===== config.mk =====
export PLATFORM = ihp-sg13g2
export DESIGN_NAME = fetch_stage
export DESIGN_NICKNAME = d
export VERILOG_FILES = /design/src/rtl/fetch_stage.sv
export SDC_FILE = /design/constraint.sdc
export NUM_CORES = 1
export LEC_CHECK = 0
export BUFFER_PORTS_ARGS = -buffer_cell sg13g2_buf_2
export CORE_UTILIZATION = 47
export DETAILED_ROUTE_END_ITERATION = 12
export PLACE_DENSITY = 0.74
export SLEW_MARGIN = 20
export SYNTH_ARGS = -nofsm -noshare
export SYNTH_HDL_FRONTEND = slang
export SYNTH_SLANG_ARGS = --single-unit

===== constraint.sdc =====
create_clock -name clk -period 2.5 [get_ports clk]
set_input_delay 0.625 -clock clk [delete_from_list [all_inputs] [get_ports clk]]
set_output_delay 0.625 -clock clk [all_outputs]
set_load 0.1 [all_outputs]

===== src/rtl/fetch_stage.sv =====
// -----------------------------------------------------------------------------
// fetch_stage
// Instruction fetch stage that talks to a request/acknowledge instruction
// memory and presents one instruction at a time to the fetch/decode register.
//
// Ports
//   clk         : clock, all state updates on the rising edge
//   reset       : synchronous active-high reset
//   stallF      : hold request from the hazard unit
//   pcsrcE      : branch/jump redirect strobe from execute
//   pctargetE   : redirect target address (low two bits are forced to zero)
//   imem_req    : instruction memory request
//   imem_addr   : request address, held constant until the ack cycle
//   imem_ack    : memory response valid (imem_rdata valid in the same cycle)
//   imem_rdata  : fetched instruction word
//   instrF      : instruction presented downstream (NOP_INSTR when not valid)
//   pcF         : PC of instrF, or of the outstanding request when not valid
//   pcplus4F    : pcF + 4, modulo 2^32
//   validF      : instrF holds a real fetched instruction
//   fetch_busy  : waiting on memory (WAIT or DROP)
// -----------------------------------------------------------------------------
module fetch_stage #(
   parameter logic [31:0] RESET_PC  = 32'h0000_0000,
   parameter logic [31:0] NOP_INSTR = 32'h0000_0013
) (
   input  logic        clk,
   input  logic        reset,
   input  logic        stallF,
   input  logic        pcsrcE,
   input  logic [31:0] pctargetE,
   output logic        imem_req,
   output logic [31:0] imem_addr,
   input  logic        imem_ack,
   input  logic [31:0] imem_rdata,
   output logic [31:0] instrF,
   output logic [31:0] pcF,
   output logic [31:0] pcplus4F,
   output logic        validF,
   output logic        fetch_busy
);

   // WAIT : request outstanding, result wanted
   // READY: instruction buffered and presented downstream
   // DROP : request outstanding but stale, its data must be thrown away
   typedef enum logic [1:0] {
      ST_WAIT  = 2'd0,
      ST_READY = 2'd1,
      ST_DROP  = 2'd2
   } state_t;

   state_t      state_r;
   state_t      next_state_s;
   logic [31:0] pc_r;
   logic [31:0] next_pc_s;
   logic [31:0] addr_r;
   logic [31:0] next_addr_s;
   logic [31:0] buf_r;
   logic [31:0] next_buf_s;
   logic [31:0] pcplus4_r;
   logic        valid_r;
   logic        busy_r;
   logic        req_r;
   logic [31:0] target_s;
   logic [31:0] pc_plus4_s;
   logic        unused_s;

   assign target_s   = {pctargetE[31:2], 2'b00};
   assign pc_plus4_s = pc_r + 32'd4;
   // Target alignment drops the low address bits on purpose.
   assign unused_s   = ^pctargetE[1:0];

   // Next-state and next-datapath decision; redirect outranks stall everywhere.
   // The buffer is kept at NOP_INSTR outside READY so instrF needs no mux.
   always_comb begin
      next_state_s = state_r;
      next_pc_s    = pc_r;
      next_addr_s  = addr_r;
      next_buf_s   = buf_r;
      case (state_r)
         ST_WAIT: begin
            if (pcsrcE) begin
               next_pc_s  = target_s;
               next_buf_s = NOP_INSTR;
               if (imem_ack) begin
                  // Response arrives with the redirect: drop it, reissue at target.
                  next_addr_s  = target_s;
                  next_state_s = ST_WAIT;
               end else begin
                  // Memory still owes us a word for the old address.
                  next_state_s = ST_DROP;
               end
            end else if (imem_ack) begin
               next_buf_s   = imem_rdata;
               next_state_s = ST_READY;
            end else begin
               next_state_s = ST_WAIT;
            end
         end
         ST_READY: begin
            if (pcsrcE) begin
               next_pc_s    = target_s;
               next_addr_s  = target_s;
               next_buf_s   = NOP_INSTR;
               next_state_s = ST_WAIT;
            end else if (!stallF) begin
               next_pc_s    = pc_plus4_s;
               next_addr_s  = pc_plus4_s;
               next_buf_s   = NOP_INSTR;
               next_state_s = ST_WAIT;
            end else begin
               next_state_s = ST_READY;
            end
         end
         ST_DROP: begin
            if (imem_ack) begin
               // Stale word is discarded; issue the held (redirected) PC.
               if (pcsrcE) begin
                  next_pc_s   = target_s;
                  next_addr_s = target_s;
               end else begin
                  next_addr_s = pc_r;
               end
               next_state_s = ST_WAIT;
            end else if (pcsrcE) begin
               next_pc_s    = target_s;
               next_state_s = ST_DROP;
            end else begin
               next_state_s = ST_DROP;
            end
         end
         default: begin
            // Illegal encoding: recover by refetching the current PC.
            next_addr_s  = pc_r;
            next_buf_s   = NOP_INSTR;
            next_state_s = ST_WAIT;
         end
      endcase
   end

   // State register with all outputs registered from the next-state values.
   always_ff @(posedge clk) begin
      if (reset) begin
         state_r   <= ST_WAIT;
         pc_r      <= RESET_PC;
         addr_r    <= RESET_PC;
         buf_r     <= NOP_INSTR;
         pcplus4_r <= RESET_PC + 32'd4;
         valid_r   <= 1'b0;
         busy_r    <= 1'b1;
         req_r     <= 1'b1;
      end else begin
         state_r   <= next_state_s;
         pc_r      <= next_pc_s;
         addr_r    <= next_addr_s;
         buf_r     <= next_buf_s;
         pcplus4_r <= next_pc_s + 32'd4;
         valid_r   <= (next_state_s == ST_READY);
         busy_r    <= (next_state_s != ST_READY);
         req_r     <= (next_state_s != ST_READY);
      end
   end

   assign imem_req   = req_r;
   assign imem_addr  = addr_r;
   assign instrF     = buf_r;
   assign pcF        = pc_r;
   assign pcplus4F   = pcplus4_r;
   assign validF     = valid_r;
   assign fetch_busy = busy_r;

endmodule


Word-level counts from Yosys, hierarchy flattened

Cells that the tools add are included.

Add/sub/neg operators: 2
$mul: 0
Div/mod/pow operators: 0
Order comparisons: 0
Equality and inequality tests: 9
Shift-type cells: 0
Mux-type cells: 21
Bitwise operators: 1
Reductions and logical operators: 4

Operator list:

| cell                                                                     | number |
|---|---|
| 32-bit two-way mux                                                       | 12 |
| 32-bit one-hot mux with 3 select lines                                   | 2 |
| 32-bit by 3-bit adder with 32-bit output (second input constant)         | 2 |
| 32-bit one-hot mux with 2 select lines                                   | 1 |
| 2-bit inequality test (second input constant)                            | 3 |
| 3-bit inequality test (second input constant)                            | 2 |
| 2-bit one-hot mux with 3 select lines                                    | 1 |
| 2-bit by 1-bit equality test with 1-bit output (second input constant)   | 2 |
| 2-bit two-way mux                                                        | 2 |
| 4-bit AND reduction                                                      | 1 |
| 1-bit two-way mux                                                        | 3 |
| 3-bit AND reduction                                                      | 1 |
| 2-bit equality test (second input constant)                              | 1 |
| 2-bit zero test                                                          | 1 |
| 2-bit by 1-bit inequality test with 1-bit output (second input constant) | 1 |
| 2-bit OR reduction                                                       | 1 |
| 1-bit NOT                                                                | 1 |

Register bits: 132
Bits in latches: 0
Memory bits (writable): 0
ROM bits: 0
Input bits: 69
Logic and storage cells: 44
Memories kept: 0

Longest topological paths before layout

Gate-level depths: netlist of the first run.

Word-level depth: 5
Mapped depth: 14
Depth with buffers taken out: 9

Worst setup path before layout of the first run

OpenSTA, ideal clock, no wires.

Path kind: flip-flop to flip-flop
Start: reg pc_r[4] (netlist: pcF[4])
End: reg pcplus4_r[31] (netlist: pcplus4F[31])
Library setup time: 122 ps
Arrival time: 2349 ps
Data required time: 2378 ps
Slack: 30 ps
Stages on the path, launching flop included: 13
Buffers on the path: 3
Clock period less this slack: 2470 ps
Cells stage by stage: dfrbpq_1 buf_8 nand4_1 buf_4 nor4_2 nand4_1 a221oi_1 nand2_2 nor3_2 nand4_1 buf_4 nor4_1 mux2_1

Cells in the longest elaborated chain, start to end: 5

Ends and longest elaborated chain:

| what                                         | line | source |
|---|---|---|
| from (decl)                                  | 53   | `logic [31:0] pc_r;` |
| from (signal assigned)                       | 153  | `pc_r <= next_pc_s;` |
| 32-bit by 3-bit adder with 32-bit output     | 68   | `assign pc_plus4_s = pc_r + 32'd4;` |
| 32-bit two-way mux                           | 105  | `end else if (!stallF) begin` |
| 32-bit two-way mux                           | 100  | `if (pcsrcE) begin` |
| 32-bit one-hot mux with 2 select lines (*)   | 79   | `case (state_r)` |
| 32-bit by 3-bit adder with 32-bit output (*) | 156  | `pcplus4_r <= next_pc_s + 32'd4;` |
| to (signal assigned)                         | 147  | `pcplus4_r <= RESET_PC + 32'd4;` |
| to (signal assigned)                         | 156  |  |
| to (decl)                                    | 59   | `logic [31:0] pcplus4_r;` |

Every way passes the cells marked *; elsewhere a longest branch is shown, timed or not.
A chain may end at the register's enable or synchronous reset.

Final worst setup path of the first run

Start: reg pc_r[3] (netlist: pcF[3])
End: reg pcplus4_r[29] (netlist: pcplus4F[29])

The elaborated chain is that of the path after synthesis.

==> flow_summary.toml, run 1 <==
[run_status]
violations = "fanout limit"
outcome = "complete, but fails checks"

[global_route]
grt_max_degree = 17
antenna_found_initial = 0
grt_pass1_wl_um = 61900
grt_overflow = 0
grt_pass1_vias = 8875
gr-usage-all-layers_pct = 12.0

[synth]
yosys-top-cells-area = "dfrbpq_1 43%, nor2_1 6.5%, a21oi_1 6.4%"
synthCells = 1045
yosysWarnings = 1
yosys_register_bits = 129
syn_area_per_cell_um2 = 14.2
yosysTopAreaCellShare_pct = 42.7
synth_cell_types = 35
yosysMostFrequentCell = "nor2_1"
synth-main-ff-cell = "dfrbpq_1"
synth_area_leader_cell = "dfrbpq_1"
syn_area_mm2 = 0.0148
synthTopCellsByCount = "132 x nor2_1, 129 x dfrbpq_1, 105 x a21oi_1"
seq_area_frac_synth_pct = 42.7

[setup_path]
rr_worst_depth = 13
critPathRequiredTime_ns = 2.75
max_stage_delay_ns = 0.25
crit_path_end_kind = "register"
reg2reg_slack_ns = 0.15
cp.arrival_ns = 2.60
worst-setup-path-type = "reg2reg"
path_cells = "nand4_1 -> buf_1 -> nor4_2 -> buf_2 -> nand4_1 -> a221oi_1 -> nand2_1 -> nor2_1 -> nand4_1 -> buf_4 -> buf_2 -> nor2_1 -> mux2_1"
crit_slowest_cell = "dfrbpq_1"
path_common_cell = "nand4_1"
r2r_end = "pcplus4F[29]$_SDFF_PP0_"
startpoint_type = "register"
critPathMaxFanout = 8
startpoint = "pcF[3]$_SDFF_PP0_"
timing.rr.start = "pcF[3]$_SDFF_PP0_"

[power_and_ir_drop]
vdd_drop_max_v = 0.0130
clkPwrFrac_pct = 39.5
switching_share_pct = 24.1
leakagePower_nw = 803
powerDensity_mw_per_mm2 = 342
power_frac_seq_pct = 44.4
combPwrFrac_pct = 16.0
p_int_mw = 5.11
p_sw_mw = 1.62

[cells_and_area]
drive_above_1_share_pct = 19.4
postLayoutCoreUtil_pct = 63.9
antennaDiodeCount = 0
nNetsFinal = 1576
n_fill_cell = 1689
areaGrowthSynthToFinish_pct = 33.0

[detailed_routing]
first_iter_violations = 599
dr.pass1.iters = 5
vias_per_cell = 5.97
ant_nets = 0
wl_um = 41300
num_vias = 8997
routedWlPerCell_um = 27.4
drc = 0

[die]
core_area_mm2 = 0.0308
taps = 0
die_w_um = 212
dieArea_mm2 = 0.0451
rows = 46
die_y_um = 212
pin_count = 200
initial_core_util_pct = 48.0

[sta]
final.setup_skew_ns = 0.00905
fmax_mhz = 425
hold_viol = 0
period_minus_slack_ns = 2.35
whs_ns = 0.289
post-route-period-util_pct = 94.0
drv_fanout = 1
worst_slew_pin_slew_ns = 0.405
tns_ns = 0
rsz0062_at_grt = "no"
setup_violations = 0
timing.slew.headroom_pct = 83.8
drv_slew = 0

[job]
cap_violations = 0

[cts]
cts_buffer_depth = 3
htreeDepth = 5
hold_buffers = 0
clock_latency_ns = 0.37
cts.sinks = 129
cts-root-buf = "buf_8"
cts_tree = "built"
path_clk_slew_ns = 0.03
numCtsBuffers = 49

[hold_path]
hold_depth = 2
hold_path_class = "reg2reg"
min_from = "instrF[14]$_SDFFE_PP0P_"
hold_end = "instrF[14]$_SDFFE_PP0P_"

[placed_design]
gp_congestion = 0.538
port_buffers = 197
dp_hpwl_um = 33300
-- power by group through the flow --
| stage | combinational [mW] | sequential, mW | clock, mW |
|---|---|---|---|
| after detailed placement | 1.07 | 3.01 | 0 |
| final | 1.08 | 2.99 | 2.66 |
| after global routing | 1.15 | 3.00 | 2.79 |
| after CTS | 1.07 | 2.99 | 2.69 |
| after global placement | 1.06 | 3.01 | 0 |
| after floorplan | 0.363 | 3.41 | 0 |
-- what timing repair did --
action	4_1_cts	5_1_grt
setup buffers	0	1
gates resized for setup	0	1
endpoints found under the setup margin	0	3
-- worst max-delay path, delay by kind of cell, from the launching register on --
family / cells / cell delay (ns)
AOI/OAI and AO/OA: 1 / 0.24
DFF: 1 / 0.25
and+or+nand+nor: 7 / 0.96
muxes: 1 / 0.18
buffers and inverters: 4 / 0.60
-- flip-flops by register name (all words and copies together) (netlist names) --
name and cells:
imem_req 1, state_r 2, pcplus4F 30, pcF 32, imem_addr 32, instrF 32
-- cell type report --
class / count / area (um^2) / area share (%)
multi-input cells: 760 / 7270 / 37.0
flip-flops and latches: 129 / 6320 / 32.1
repair buffers: 400 / 3430 / 17.4
clock buffers: 49 / 1500 / 7.65
tie cells: 129 / 936 / 4.76
inverters: 38 / 207 / 1.05
clock inverters: 1 / 5.44 / 0.0277
-- cell families (layout without fill, tap and decap cells) --
logic type | after synthesis | in the layout | synth area share (%)
other | 1 | 129 | 0.0491
AOI/OAI and AO/OA | 245 | 245 | 16.4
and+or+nand+nor | 487 | 487 | 29.7
DFF | 129 | 129 | 42.7
buffers and inverters | 155 | 488 | 8.12
muxes | 11 | 11 | 1.35
xor gates and xnor gates | 17 | 17 | 1.67
-- worst max-delay path by stage --
| stage | end | slack (ns) | cells past startpoint |
|---|---|---|---|
| 2_1_floorplan | pcplus4F[31]$_SDFF_PP0_ | 0.03 | 12 |
| 3_3_place_gp | pcplus4F[25]$_SDFF_PP0_ | -0.04 | 13 |
| 3_5_place_dp | pcplus4F[25]$_SDFF_PP0_ | -0.05 | 13 |
| 4_1_cts | pcplus4F[29]$_SDFF_PP0_ | 0.17 | 13 |
| 5_1_grt | pcplus4F[26]$_SDFF_PP0_ | 0.0007 | 12 |
| 6_report | pcplus4F[29]$_SDFF_PP0_ | 0.15 | 13 |
-- per-stage QoR --
| stage | power [mW] | instances | area, um^2 | setup slack, ns |
|---|---|---|---|---|
| after CTS | 6.76 | 1505 | 19700 | 0.169 |
| after floorplan | 3.77 | 1173 | 15700 | 0.0296 |
| after global routing | 6.94 | 1506 | 19700 | 0.000662 |
| after global placement | 4.07 | 1455 | 18100 | -0.0366 |
| final | 6.73 | 1506 | 19700 | 0.150 |
| after detailed placement | 4.08 | 1455 | 18100 | -0.0485 |
-- layout by cell type, fill, tap and decap left out, drive strengths merged --
master	netlist	layout
buf	117	449
nor2	132	132
dfrbpq	129	129
tiehi	1	129
a21oi	105	105
nand2	86	86
o21ai	85	85
nand3	56	56
nor3	45	45
inv	38	39
nor2b	33	33
nand4	27	27
nor4	23	23
a221oi	21	21
a22oi	20	20
nand2b	18	18
and2	14	14
a21o	14	14
nand3b	13	13
xnor2	13	13
and3	12	12
mux2	11	11
or2	9	9
and4	8	8
or3	7	7
or4	4	4
xor2	4	4
-- per-layer routing --
| metal | track usage (%) | up-vias | wire (um) |
|---|---|---|---|
| Metal1 | - | 4510 | - |
| Metal2 | 30.1 | 4056 | 20600 |
| Metal3 | 18.8 | 423 | 17800 |
| Metal4 | 0.303 | 8 | 2800 |
| Metal5 | 0 | - | 73 |
Note: power is estimated with default switching activity, not from simulation.
==> inputs of run 2 (changes only) <==
--- a/config.mk
+++ b/config.mk
@@ -6,9 +6,8 @@
 export NUM_CORES = 1
 export LEC_CHECK = 0
 export BUFFER_PORTS_ARGS = -buffer_cell sg13g2_buf_2
-export CORE_UTILIZATION = 47
+export CORE_UTILIZATION = 37
 export DETAILED_ROUTE_END_ITERATION = 12
-export PLACE_DENSITY = 0.74
 export SLEW_MARGIN = 20
 export SYNTH_ARGS = -nofsm -noshare
 export SYNTH_HDL_FRONTEND = slang
==> run 2 against run 1 <==
Effect of this change: the flow still finishes with violations (fanout limit); highest routed layer unchanged; non-clock buffer count rose by 9; die area grew 22%; clock power rose by 2%.
==> flow_summary.toml, run 2 (synthesis results as in run 1) <==
[sta]
final.setup_skew_ns = 0.0314
drv_fanout = 1
rsz0062_at_grt = "no"
hold_viol = 0
timing.slew.headroom_pct = 83.6
worst_slew_pin_slew_ns = 0.411
tns_ns = 0
fmax_mhz = 414
setup_ws_ns = 0.0834
period_minus_slack_ns = 2.42
post-route-period-util_pct = 96.7
setup_violations = 0
whs_ns = 0.287
drv_slew = 0

[power_and_ir_drop]
power_frac_seq_pct = 44.2
combPwrFrac_pct = 15.9
clkPwrFrac_pct = 39.9
vdd_drop_max_v = 0.00889
p_int_mw = 5.11
powerDensity_mw_per_mm2 = 343
leakagePower_nw = 1320
p_sw_mw = 1.66
switching_share_pct = 24.5

[detailed_routing]
dr.pass1.iters = 7
routedWlPerCell_um = 28.8
highest_layer = "Metal5"
wl_um = 43600
dr_wl_metal3_um = 19000
first_iter_violations = 669
drc = 0
ant_nets = 0
vias_per_cell = 6.05
metal4_length_um = 3090
drt-metal2-wl_um = 21300
num_vias = 9162

[setup_path]
path_common_cell = "nand4_1"
crit_slowest_cell = "nand4_1"
max_stage_delay_ns = 0.27
critPathRequiredTime_ns = 2.76
crit_path_end_kind = "register"
startpoint_type = "register"
critPathMaxFanout = 7
path_cells = "nand4_1 -> buf_1 -> nor4_2 -> nand4_1 -> a221oi_1 -> nand2_2 -> nor3_2 -> nand4_1 -> buf_4 -> nor4_1 -> mux2_1"
worst-setup-path-type = "reg2reg"
cp.arrival_ns = 2.68

[cts]
cts_resized = 0
hold_buffers = 0
cts_tree = "built"
path_clk_slew_ns = 0.03
numCtsBuffers = 49
cts_buffer_depth = 3
cts-root-buf = "buf_8"
htreeDepth = 5
clock_latency_ns = 0.39
cts_setup_buffers = 0
cts.sinks = 129

[die]
pin_count = 200
initial_core_util_pct = 37.7
core_area_mm2 = 0.0392
taps = 0
die_y_um = 235
rows = 52
dieArea_mm2 = 0.0552
die_w_um = 235

[global_route]
grt_overflow = 0
antenna_found_initial = 0
grt_pass1_wl_um = 64900
gr-usage-all-layers_pct = 10.3
grt_pass1_vias = 9076
grt_max_degree = 17

[run_status]
violations = "fanout limit"
outcome = "complete, but fails checks"

[cells_and_area]
seqCellArea_mm2 = 0.00632
n_fill_cell = 2380
multi_input_area_mm2 = 0.00726
final_common_cell = "buf_2"
areaGrowthSynthToFinish_pct = 33.2
drive_above_1_share_pct = 19.3
postLayoutCoreUtil_pct = 50.2
nNetsFinal = 1585
antennaDiodeCount = 0
most-common-layout-cells = "221 x buf_2, 179 x buf_1, 132 x nor2_1"

[placed_design]
port_buffers = 197
dp_hpwl_um = 35100
dp_slack_ns = -0.0350
gp_congestion = 0.545

[hold_path]
hold_path_class = "reg2reg"

[job]
cap_violations = 0
## run 2: critical path: cells and delay by family, from the launching register on
| kind | cells | cell delay [ns] |
|---|---|---|
| buffers and inverters | 2 | 0.33 |
| AND/OR/NAND/NOR | 7 | 1.26 |
| flip-flops | 1 | 0.25 |
| multiplexers | 1 | 0.20 |
| AO/OA/AOI/OAI | 1 | 0.27 |
## run 2: power by group through the flow
stage	Combinational (mW)	Sequential (mW)	Clock, mW
global route	1.15	3.00	2.86
global placement	1.07	3.01	0
CTS	1.08	2.99	2.74
finish	1.08	2.99	2.70
detailed placement	1.07	3.01	0
floorplan	0.363	3.41	0
## run 2: per-stage QoR
stage,cell area [um^2],cells,power (mW)
floorplan,15700,1173,3.77
global placement,18200,1464,4.08
detailed placement,18200,1464,4.09
CTS,19700,1514,6.81
global route,19700,1515,7.01
finish,19700,1515,6.77
## run 2: cell type report
class / count / share of cell area (%)
Clock buffer: 49 / 7.63
Timing Repair Buffer: 409 / 17.6
Tie cell: 129 / 4.75
Multi-Input combinational cell: 760 / 36.9
Sequential cell: 129 / 32.1
Inverter: 38 / 1.05
Clock inverter: 1 / 0.0276
## run 2: worst paths after layout
path	start	to	slack (ns)	cells past startpoint
max	pcF[5]$_SDFF_PP0_	pcplus4F[31]$_SDFF_PP0_	0.08	11
min	imem_addr[28]$_SDFFE_PP0P_	imem_addr[28]$_SDFFE_PP0P_	0.29	2
min reg2reg	imem_addr[28]$_SDFFE_PP0P_	imem_addr[28]$_SDFFE_PP0P_	0.29	2
max reg2reg	pcF[5]$_SDFF_PP0_	pcplus4F[31]$_SDFF_PP0_	0.08	11
## run 2: metal layers
layer / track usage, % / vias up
Metal1: - / 4533
Metal3: 16.1 / 447
Metal5: 0 / -
Metal4: 0.614 / 15
Metal2: 25.4 / 4167
==> inputs of run 3 (changes only) <==
--- a/config.mk
+++ b/config.mk
@@ -8,7 +8,6 @@
 export BUFFER_PORTS_ARGS = -buffer_cell sg13g2_buf_2
 export CORE_UTILIZATION = 37
 export DETAILED_ROUTE_END_ITERATION = 12
-export SLEW_MARGIN = 20
 export SYNTH_ARGS = -nofsm -noshare
 export SYNTH_HDL_FRONTEND = slang
 export SYNTH_SLANG_ARGS = --single-unit
==> constraint.sdc (replaced) <==
create_clock -name clk -period 2.8 [get_ports clk]
set_input_delay 0.7 -clock clk [delete_from_list [all_inputs] [get_ports clk]]
set_output_delay 0.7 -clock clk [all_outputs]
set_load 0.1 [all_outputs]
==> run 3 against run 2 <==
Effect of this change: the flow still finishes with violations (fanout limit); combinational power decreased by 13%; routed wire length decreased by 2.9%; via count decreased by 3.1%; hold slack improved by 0.0048 ns; global-route usage decreased by 0.32 points; sequential power decreased by 11%.
==> flow_summary.toml, run 3 (synthesis results as in run 1) <==
[run_status]
outcome = "complete, but fails checks"
violations = "fanout limit"

[setup_path]
startpoint_type = "input pin"
critPathMaxFanout = 8
critPathRequiredTime_ns = 3.05
crit_path_end_kind = "register"
critPathTopFamily = "buffers and inverters"
cp.arrival_ns = 2.63
path_cells = "buf_2 -> buf_1 -> buf_1 -> buf_1 -> a21oi_1 -> nand2_1 -> a21o_1 -> and3_1 -> nand2_1 -> nor2_1 -> nand4_1 -> buf_4 -> nor4_1 -> mux2_1"
path_common_cell = "buf_1"
max_stage_delay_ns = 0.23
path_buf_inv = 5
worst-setup-path-type = "in2reg"
crit_slowest_cell = "buf_1"

[die]
initial_core_util_pct = 37.7
rows = 52
die_w_um = 235
dieArea_mm2 = 0.0552
die_y_um = 235
taps = 0
pin_count = 200
core_area_mm2 = 0.0392

[sta]
setup_ws_ns = 0.420
timing.slew.headroom_pct = 81.2
fmax_mhz = 420
whs_ns = 0.291
hold_viol = 0
setup_violations = 0
drv_fanout = 1
worst_slew_pin_slew_ns = 0.472
tns_ns = 0
rsz0062_at_grt = "no"
drv_slew = 0
period_minus_slack_ns = 2.38
final.setup_skew_ns = 0.00891
post-route-period-util_pct = 85.0

[global_route]
antenna_found_initial = 0
metal3_usage_pct = 16.0
grt_overflow = 0
global_route.peak_usage_layer = "Metal2"
gr-usage-all-layers_pct = 9.99
use_metal2_pct = 24.4
grt_pass1_wl_um = 62800
grt_max_degree = 17
grt_pass1_vias = 8752
metal4_usage_pct = 0.402

[placed_design]
port_buffers = 197
gp_congestion = 0.522
dp_hpwl_um = 34400
dp_slack_ns = 0.0735
dp.cells = 1416

[power_and_ir_drop]
powerDensity_mw_per_mm2 = 311
combPwrFrac_pct = 15.6
p_int_mw = 4.55
clkPwrFrac_pct = 39.8
leakagePower_nw = 1340
p_sw_mw = 1.45
power_frac_seq_pct = 44.6
vdd_drop_max_v = 0.00847
switching_share_pct = 24.2

[detailed_routing]
wl_um = 42300
dr.pass1.iters = 5
num_vias = 8880
first_iter_violations = 591
routedWlPerCell_um = 28.8
drc = 0
vias_per_cell = 6.04
ant_nets = 0

[cells_and_area]
final_common_cell = "buf_2"
postLayoutCoreUtil_pct = 49.2
antennaDiodeCount = 0
most-common-layout-cells = "208 x buf_2, 151 x buf_1, 132 x nor2_1"
drive_above_1_share_pct = 18.7
seqCellArea_mm2 = 0.00632
multi_input_area_mm2 = 0.00726
layoutNonFillerInstCount = 1470
n_fill_cell = 2370
nNetsFinal = 1540
areaGrowthSynthToFinish_pct = 30.5

[cts]
htreeDepth = 5
cts.sinks = 129
cts_tree = "built"
cts_buffer_depth = 3
path_clk_slew_ns = 0.02
clock_latency_ns = 0.37
cts_resized = 0
numCtsBuffers = 49
cts-root-buf = "buf_8"

[hold_path]
hold_path_class = "reg2reg"

[job]
cap_violations = 0
-- run 3: cell types whose count changed in the layout (fill, tap and decap cells not counted) --
cell,previous run,this run
buf_2,221,208
buf_4,5,4
buf_8,37,34
buf_1,179,151
-- run 3: tightest hold or removal path: stages, from the launching register on --
cell      delay (ns)
dfrbpq_1        0.17
nand2_1         0.04
a21oi_1         0.05
-- run 3: power groups by stage --
stage | logic [mW] | registers (mW) | clock network [mW]
2_1_floorplan | 0.324 | 3.04 | 0
3_3_place_gp | 0.930 | 2.69 | 0
3_5_place_dp | 0.934 | 2.69 | 0
4_1_cts | 0.937 | 2.67 | 2.42
5_1_grt | 1.00 | 2.68 | 2.52
6_report | 0.938 | 2.67 | 2.39
-- run 3: worst paths after layout --
check        slack, ns                 endpoint               startpoint  cells past startpoint
max reg2reg       0.43  pcplus4F[26]$_SDFF_PP0_        pcF[8]$_SDFF_PP0_                     11
min               0.29  instrF[23]$_SDFFE_PP0P_  instrF[23]$_SDFFE_PP0P_                      2
min reg2reg       0.29  instrF[23]$_SDFFE_PP0P_  instrF[23]$_SDFFE_PP0P_                      2
max               0.42  pcplus4F[31]$_SDFF_PP0_                   pcsrcE                     14
-- run 3: metrics by stage --
stage                     instance area (um^2)  power (mW)
after floorplan                          15700        3.37
after global placement                   17800        3.62
after detailed placement                 17800        3.63
after CTS                                19300        6.03
after global routing                     19300        6.20
final                                    19300        6.00
-- run 3: timing repair --
item	in CTS	in global routing
endpoints found under the hold margin	0	0
setup buffers	0	4
setup endpoints to repair	0	6
hold buffers	0	0
-- run 3: final cells by class --
| cell class | count | area share (%) |
|---|---|---|
| clock buffers | 49 | 7.79 |
| clock inverters | 1 | 0.0282 |
| inverters | 38 | 1.07 |
| multi-input cells | 760 | 37.6 |
| flip-flops and latches | 129 | 32.7 |
| tie cells | 129 | 4.85 |
| repair buffers | 364 | 15.9 |
-- run 3: routing by layer --
layer   part of all wire, %  routed length (um)  vias up
Metal4                  6.3                2660        6
Metal2                   50               21000     4035
Metal5                0.073                  31        -
Metal1                    -                   -     4450
Metal3                   44               18600      389
